===== src/rtl/dmem_arbiter.sv =====
// Two-port arbiter for the single-port data memory: issue -> fixed-latency wait -> done,
// plus the halt sequence (drain in-flight access, one createdump cycle, then park).
module dmem_arbiter #(
   parameter int MEM_LAT = 1,
   parameter int CNT_W   = 4
) (
   input  logic        clk,
   input  logic        rst,
   input  logic        p0_req,
   input  logic        p0_wr,
   input  logic [15:0] p0_addr,
   input  logic [15:0] p0_wdata,
   output logic        p0_gnt,
   output logic        p0_done,
   output logic [15:0] p0_rdata,
   input  logic        p1_req,
   input  logic        p1_wr,
   input  logic [15:0] p1_addr,
   input  logic [15:0] p1_wdata,
   output logic        p1_gnt,
   output logic        p1_done,
   output logic [15:0] p1_rdata,
   input  logic        halt,
   output logic        mem_en,
   output logic        mem_wr,
   output logic [15:0] mem_addr,
   output logic [15:0] mem_wdata,
   output logic        mem_dump,
   input  logic [15:0] mem_rdata,
   output logic        busy,
   output logic        halted
);

   typedef enum logic [2:0] {
      S_IDLE, S_ISSUE, S_WAIT, S_DONE, S_DUMP, S_HALTED
   } state_t;

   localparam logic [CNT_W-1:0] LAT_C = CNT_W'(MEM_LAT);

   state_t           r_state;
   logic             r_sel;
   logic             r_last;
   logic             r_wr;
   logic [15:0]      r_addr;
   logic [15:0]      r_wdata;
   logic [CNT_W-1:0] r_cnt;
   logic             r_halt_pend;
   logic [15:0]      r_p0_rdata;
   logic [15:0]      r_p1_rdata;

   // Round-robin only matters on a tie; a lone requester always wins.
   logic w_pick;
   assign w_pick = (p0_req && p1_req) ? ~r_last : p1_req;

   always_ff @(posedge clk or negedge rst) begin
      if (!rst) begin
         r_state     <= S_IDLE;
         r_sel       <= 1'b0;
         r_last      <= 1'b1;
         r_wr        <= 1'b0;
         r_addr      <= '0;
         r_wdata     <= '0;
         r_cnt       <= '0;
         r_halt_pend <= 1'b0;
         r_p0_rdata  <= '0;
         r_p1_rdata  <= '0;
      end else begin
         case (r_state)
            S_IDLE: begin
               if (halt) begin
                  r_state <= S_DUMP;
               end else if (p0_req || p1_req) begin
                  r_sel   <= w_pick;
                  r_last  <= w_pick;
                  r_wr    <= w_pick ? p1_wr    : p0_wr;
                  r_addr  <= w_pick ? p1_addr  : p0_addr;
                  r_wdata <= w_pick ? p1_wdata : p0_wdata;
                  r_state <= S_ISSUE;
               end
            end
            S_ISSUE: begin
               if (halt) r_halt_pend <= 1'b1;
               r_cnt   <= CNT_W'(1);
               r_state <= S_WAIT;
            end
            S_WAIT: begin
               if (halt) r_halt_pend <= 1'b1;
               if (r_cnt == LAT_C) begin
                  // Read data lands in the port register so it is visible during DONE.
                  if (!r_wr) begin
                     if (r_sel) r_p1_rdata <= mem_rdata;
                     else       r_p0_rdata <= mem_rdata;
                  end
                  r_state <= S_DONE;
               end else begin
                  r_cnt <= r_cnt + CNT_W'(1);
               end
            end
            S_DONE: begin
               if (r_halt_pend || halt) r_state <= S_DUMP;
               else                     r_state <= S_IDLE;
            end
            S_DUMP:   r_state <= S_HALTED;
            S_HALTED: r_state <= S_HALTED;
            default:  r_state <= S_IDLE;
         endcase
      end
   end

   // Moore decode keeps every strobe tied to the async-reset state register.
   assign mem_en    = (r_state == S_ISSUE);
   assign mem_wr    = mem_en && r_wr;
   assign mem_addr  = r_addr;
   assign mem_wdata = r_wdata;
   assign mem_dump  = (r_state == S_DUMP);
   assign p0_gnt    = mem_en && !r_sel;
   assign p1_gnt    = mem_en &&  r_sel;
   assign p0_done   = (r_state == S_DONE) && !r_sel;
   assign p1_done   = (r_state == S_DONE) &&  r_sel;
   assign p0_rdata  = r_p0_rdata;
   assign p1_rdata  = r_p1_rdata;
   assign busy      = (r_state != S_IDLE) && (r_state != S_HALTED);
   assign halted    = (r_state == S_HALTED);

endmodule

===== config.mk =====
export PLATFORM = ihp-sg13g2
export DESIGN_NAME = dmem_arbiter
export DESIGN_NICKNAME = d
export VERILOG_FILES = /design/src/rtl/dmem_arbiter.sv
export SDC_FILE = /design/constraint.sdc
export NUM_CORES = 1
export LEC_CHECK = 0
export CAP_MARGIN = 40
export CORE_UTILIZATION = 60
export CTS_BUF_LIST = sg13g2_buf_2
export DETAILED_ROUTE_END_ITERATION = 12
export DONT_BUFFER_PORTS = 1
export PLACE_DENSITY = 0.79
export SETUP_SLACK_MARGIN = 0.5
export SLEW_MARGIN = 20
export SYNTH_ARGS = -nofsm -noshare
export SYNTH_HDL_FRONTEND = slang
export SYNTH_SLANG_ARGS = --single-unit

===== constraint.sdc =====
create_clock -name clk -period 2.9 [get_ports clk]
set_input_delay 0 -clock clk [delete_from_list [all_inputs] [get_ports clk]]
set_output_delay 0 -clock clk [all_outputs]
set_load 0.005 [all_outputs]

==> flow_summary.json, run 1 <==
{
  "start_util_pct": 63.16,
  "crit_arrival_ns": 2.16,
  "reg2reg_depth": 7,
  "wl_per_cell_um": 36.89,
  "worstMarginPinSlew_ns": 0.3942,
  "grt_use_total_pct": 9.709,
  "layout_commonest_cell": "mux2_1",
  "area_growth_pct": 23.25,
  "clockPowerShare_pct": 9.9,
  "end_kind": "register",
  "viasPerCell": 6.461,
  "critPathLaunch": "r_last",
  "critPathCapture": "mem_addr[7]",
  "htree_levels": 4,
  "syn_inst": 252,
  "outcome": "complete, but fails checks",
  "synthXorXnorAreaFrac_pct": 0.2277,
  "nets": 459,
  "clk_pin_slew_ns": 0.06,
  "cts_sinks": 75,
  "place_congestion": 0.5738,
  "drt_first_iter_violations": 231,
  "cts_resized": 0,
  "min_path_cells": 3,
  "grt_pass1_vias": 2526,
  "syn-cell-area_um2": 6376,
  "die_y_um": 138.1,
  "syn-num-nets": 339,
  "finalSetupViolCount": 0,
  "ys_seq_elements": 75,
  "num_antenna_cells": 0,
  "swShare_pct": 21.77,
  "rrSetupSlack_ns": 0.94,
  "comb_power_share_pct": 21.5,
  "fin_crit_sh_pct": 67.73,
  "hpwl_um": 8743,
  "ys_seq_area_share_pct": 57.63,
  "fin_crit_ns": 1.964,
  "timing.rr.start": "r_last",
  "cp-start-kind": "register",
  "fin_setup_tns_ns": 0,
  "grt_overflow_total": 0,
  "avgSynthCellArea_um2": 25.30,
  "p_switching_w": 0.0007333,
  "crit_required_ns": 3.10,
  "synthSimpleGateAreaFrac_pct": 5.236,
  "path_class": "reg2reg",
  "vias": 2423,
  "cts_hold_buffers": 86,
  "crit_fanout": 7,
  "root_buffer": "buf_2",
  "cts_setup_buffers": 0,
  "drive_gt1_share_pct": 5.333,
  "ir_worst_vdd_mv": 3.528,
  "grt_pass1_wl_um": 20070,
  "p_per_area_nw_per_um2": 428.6,
  "layout_common_cells": "99 x mux2_1, 86 x dlygate4sd3_1, 75 x dfrbpq_1",
  "violations": "fanout limit",
  "power.internal_w": 0.002635,
  "hp-class": "in2reg",
  "synth_compound_area_share_pct": 3.158,
  "place_ws_ns": 1.381,
  "die_w_um": 138.1,
  "routed_wl_um": 13840,
  "grt_setup_unrepaired": "no",
  "p_seq_share_pct": 68.6,
  "max_slew_margin_pct": 84.28,
  "tritoncts": "done",
  "hold_viol": 0,
  "firstDrtPassIters": 4,
  "postPlaceCellArea_um2": 6185,
  "slew_violations": 0,
  "fin_worst_skew_ns": 0.01273,
  "ioPinCount": 160,
  "rows": 26,
  "fp.coreArea_um2": 10100,
  "io_buffers": 0,
  "drv_fanout": 1,
  "r2r-end": "mem_addr[7]",
  "antenna_found_initial": 0,
  "antenna_left": 0,
  "drc": 0,
  "insertion_delay_ns": 0.32,
  "clock.fmax_ghz": 0.5091,
  "yosysWarnings": 1,
  "yosys.cell_types.count": 28,
  "synth_comb_area_leader": "multiplexers",
  "postLayoutCellArea_um2": 7858,
  "tap_cells": 0,
  "leakage_nw": 222.1,
  "dieArea_um2": 19070,
  "cts_made_buffers": 17,
  "fin_ws_ns": 0.9359,
  "grt_max_degree": 76,
  "holdWs_ns": 0.1531,
  "muxShareOfSynthArea_pct": 28.17,
  "cap_violations": 0,
  "cts.path.max_buffers": 2
}
-- synthesized netlist by cell type --
| cell | count | area share [%] |
|---|---|---|
| nand3_1 | 2 | 0.28 |
| dfrbpq_1 | 75 | 58 |
| buf_2 | 5 | 0.71 |
| nor2_1 | 6 | 0.68 |
| a21oi_1 | 7 | 1.0 |
| nand2_2 | 1 | 0.17 |
| or4_1 | 1 | 0.23 |
| nor4_2 | 1 | 0.34 |
| nand2b_1 | 3 | 0.43 |
| buf_16 | 3 | 2.1 |
| or2_1 | 1 | 0.14 |
| or3_1 | 1 | 0.20 |
| nor4_1 | 1 | 0.17 |
| inv_1 | 5 | 0.43 |
| nand4_1 | 1 | 0.17 |
| and2_1 | 3 | 0.43 |
| a22oi_1 | 2 | 0.34 |
| nand2_1 | 5 | 0.57 |
| mux2_1 | 99 | 28 |
| buf_8 | 5 | 1.8 |
| buf_1 | 2 | 0.23 |
| and3_1 | 2 | 0.40 |
| nor3_1 | 6 | 0.85 |
| xnor2_1 | 1 | 0.23 |
| nor2_2 | 1 | 0.17 |
| buf_4 | 1 | 0.23 |
| o21ai_1 | 10 | 1.4 |
| a21o_1 | 2 | 0.40 |
-- worst min-delay path by stage --
stage	from	end	slack, ns
final	p0_req	mem_wdata[13]	0.15
after global routing	p0_req	mem_wdata[13]	0.13
after CTS	p0_req	r_sel	0.12
after detailed placement	rst	mem_addr[3]	0.13
after global placement	rst	mem_addr[3]	0.13
after floorplan	rst	mem_addr[0]	0.1
-- flip-flops by register name, summed over array words and instances, names as in the netlist --
register     flops
mem_addr        16
mem_wdata       16
p0_rdata        16
p1_rdata        16
r_cnt            4
r_state          3
r_halt_pend      1
r_last           1
r_sel            1
r_wr             1
-- kinds of logic after synthesis --
| group | count (synthesis) |
|---|---|
| AO/OA/AOI/OAI | 21 |
| XOR/XNOR | 1 |
| buffers and inverters | 21 |
| flip-flops | 75 |
| multiplexers | 99 |
| AND/OR/NAND/NOR | 35 |
-- per-layer routing --
metal / part of all wire [%] / GRT usage (%) / vias up / routed length [um]
Metal3: 43 / 14.40 / 85 / 5927
Metal2: 53 / 25.74 / 1134 / 7349
Metal5: 0.22 / 0 / - / 31
Metal4: 3.8 / 0.1705 / 3 / 527
Metal1: - / - / 1201 / -
-- cell type report --
type | count | area [um^2]
Multi-Input combinational cell | 156 | 2346
Clock inverter | 5 | 27.22
Inverter | 5 | 27.22
Clock buffer | 17 | 154.2
Sequential cell | 75 | 3674
Timing Repair Buffer | 117 | 1629
Fill cell | 314 | 2237
-- worst max-delay path, cell delays in order, from the launching register on --
cell and delay, ns:
dfrbpq_1 0.21, o21ai_1 0.20, buf_1 0.22, buf_1 0.24, buf_1 0.25, mux2_1 0.22
dlygate4sd3_1 0.39, mux2_1 0.12
-- stage by stage --
stage	power, W	instances	util [%]
after floorplan	0.002757	252	-
after global placement	0.002897	255	61.27
after global routing	0.003539	375	77.84
after detailed placement	0.002916	255	61.27
after CTS	0.003371	363	76.98
final	0.003368	375	77.84
-- power by group through the flow --
| stage | sequential (W) | combinational, W | clock [W] |
|---|---|---|---|
| 5_1_grt | 0.00236 | 0.000793 | 0.000385 |
| 4_1_cts | 0.00233 | 0.000701 | 0.000341 |
| 2_1_floorplan | 0.00221 | 0.000548 | 0 |
| 3_5_place_dp | 0.00234 | 0.000577 | 0 |
| 6_report | 0.00231 | 0.000725 | 0.000334 |
| 3_3_place_gp | 0.00234 | 0.000555 | 0 |
Power figures use the tool's default switching activity.
==> inputs of run 2 (changes only) <==
ABC_AREA = 1   (was default)
CORE_UTILIZATION = 57   (was 60)
PLACE_DENSITY = 0.78   (was 0.79)
clock period = 1.74 ns   (was 2.9 ns; I/O delays follow)
==> flow_summary.json, run 2 <==
{
  "drc": 0,
  "hp-start": "p0_req",
  "synth_compound_area_share_pct": 10.48,
  "ys_seq_elements": 75,
  "yosys-top-cells-count": "80 x nand2_1, 75 x dfrbpq_1, 46 x nor2_1",
  "area_growth_pct": 28.70,
  "synthSimpleGateAreaFrac_pct": 26.85,
  "rows": 27,
  "fin_worst_skew_ns": 0.009068,
  "synth_ff_type": "dfrbpq_1",
  "ioPinCount": 160,
  "grt_use_total_pct": 11.55,
  "worstMarginPinSlew_ns": 0.2406,
  "yosys.cell_types.count": 22,
  "ys_seq_area_share_pct": 57.04,
  "clock.fmax_ghz": 0.8531,
  "outcome": "complete, but fails checks",
  "tap_cells": 0,
  "viasPerCell": 6.735,
  "grt_overflow_total": 0,
  "muxShareOfSynthArea_pct": 0,
  "synth_area_leaders": "dfrbpq_1 57%, nand2_1 9.0%, nand4_1 5.4%, o21ai_1 5.4%, nor2_1 5.2%",
  "hp-class": "in2reg",
  "drive_gt1_share_pct": 8.411,
  "hpwl_um": 10200,
  "max_slew_margin_pct": 90.41,
  "grt_setup_unrepaired": "yes",
  "min_path_cells": 4,
  "hold_viol": 0,
  "finalSetupViolCount": 0,
  "wl_per_cell_um": 32.40,
  "yosys.cell_count.top_type": "nand2_1",
  "routed_wl_um": 17330,
  "grt_pass1_vias": 3365,
  "rrSetupSlack_ns": 0.57,
  "drv_fanout": 2,
  "die_w_um": 141.3,
  "firstDrtPassIters": 5,
  "fin_ws_ns": 0.5677,
  "io_buffers": 0,
  "synth_area_leader_cell": "dfrbpq_1",
  "avgSynthCellArea_um2": 16.14,
  "layout_common_cells": "86 x dlygate4sd3_1, 79 x nand2_1, 72 x dfrbpq_1",
  "fin_crit_ns": 1.172,
  "synthXorXnorAreaFrac_pct": 0.2254,
  "clk_pin_slew_ns": 0.06,
  "dieArea_um2": 19970,
  "use_metal3_pct": 16.15,
  "grt_max_degree": 76,
  "crit_arrival_ns": 1.37,
  "crit_fanout": 8,
  "top_usage_layer": "Metal2",
  "stdcell_count": 535,
  "fp.coreArea_um2": 10780,
  "timing.rr.start": "r_last",
  "cts_sinks": 75,
  "syn-num-nets": 486,
  "insertion_delay_ns": 0.33,
  "grt_pass1_wl_um": 24880,
  "holdPathEnd": "r_sel",
  "synth.top_cell.area_share_pct": 57.04,
  "start_util_pct": 59.76,
  "cp-start-kind": "register",
  "cts.path.max_buffers": 2,
  "root_buffer": "buf_2",
  "antenna_left": 0,
  "ir_worst_vdd_mv": 3.814,
  "r2r-end": "mem_addr[11]",
  "p_per_area_nw_per_um2": 360.5,
  "reg2reg_depth": 7,
  "holdWs_ns": 0.03588,
  "fin_setup_tns_ns": 0,
  "fin_crit_sh_pct": 67.37,
  "htree_levels": 4,
  "vias": 3603,
  "end_kind": "register",
  "cap_violations": 0,
  "synth_comb_area_leader": "simple AND/OR/NAND/NOR gates",
  "num_antenna_cells": 0,
  "nets": 619,
  "gr-usage-metal2_pct": 30.53,
  "syn-cell-area_um2": 6441,
  "antenna_found_initial": 0,
  "crit_required_ns": 1.93,
  "tritoncts": "done",
  "leakage_nw": 229.3,
  "syn_inst": 399,
  "layout_commonest_cell": "dlygate4sd3_1",
  "drt_first_iter_violations": 408,
  "grt.metal4_usage_pct": 1.423,
  "place_ws_ns": 0.4187,
  "cts_made_buffers": 17,
  "slew_violations": 0,
  "yosysWarnings": 1,
  "violations": "fanout limit",
  "die_y_um": 141.3,
  "path_class": "reg2reg",
  "numPlacedInstances": 419,
  "place_congestion": 0.6003
}
## run 2: critical path, stage by stage, from the launching register on
cell	delay (ns)
dfrbpq_1	0.19
inv_1	0.04
nand2_1	0.04
nand2_2	0.13
buf_1	0.18
buf_1	0.16
o21ai_1	0.19
a21oi_1	0.11
## run 2: how the worst max path moves through the flow
stage                     startpoint       endpoint  slack, ns
after floorplan           r_state[0]   p0_rdata[10]       0.80
after global placement    r_state[0]  mem_wdata[14]       0.51
after detailed placement  r_state[0]    mem_addr[0]       0.42
after CTS                 r_state[0]         r_last       0.52
after global routing          r_last   mem_addr[11]       0.49
final                         r_last   mem_addr[11]       0.57
## run 2: per-layer routing
metal,vias up,wire [um]
Metal5,-,48
Metal4,8,1516
Metal3,232,6807
Metal2,1704,8961
Metal1,1659,-
## run 2: power by group
group / switching (W) / internal [W]
clock network: 0.000369 / 0.000198
registers: 0 / 0.00220
logic: 0.0000881 / 0.000137
## run 2: final cells by class
class,instances,area (um^2)
clock buffer,17,154.2
clock inverter,5,27.22
fill,421,2488
inverter,14,79.83
multi-input combinational,283,2422
sequential,75,3680
timing repair buffer,141,1927
## run 2: cell families (layout without fill, tap and decap cells)
logic type	Yosys count	after routing
xor gates and xnor gates	1	1
buffers and inverters	41	177
AOI/OAI and AO/OA	74	74
and+or+nand+nor	208	208
DFF	75	75
## run 2: timing repair
| item | CTS | global route |
|---|---|---|
| hold buffers | 85 | 2 |
| setup buffers | 1 | 6 |
| endpoints found under the setup margin | 18 | 59 |
| gates resized for setup | 4 | 24 |
| endpoints found under the hold margin | 144 | 75 |
| pin swaps | 1 | 3 |
## run 2: metrics by stage
step / total power (W) / instance area, um^2 / util (%)
finish: 0.002989 / 8290 / 76.92
global route: 0.003078 / 8290 / 76.92
CTS: 0.002948 / 8098 / 75.13
detailed placement: 0.002292 / 6514 / 60.44
global placement: 0.002290 / 6506 / 60.37
floorplan: 0.002283 / 6441 / -
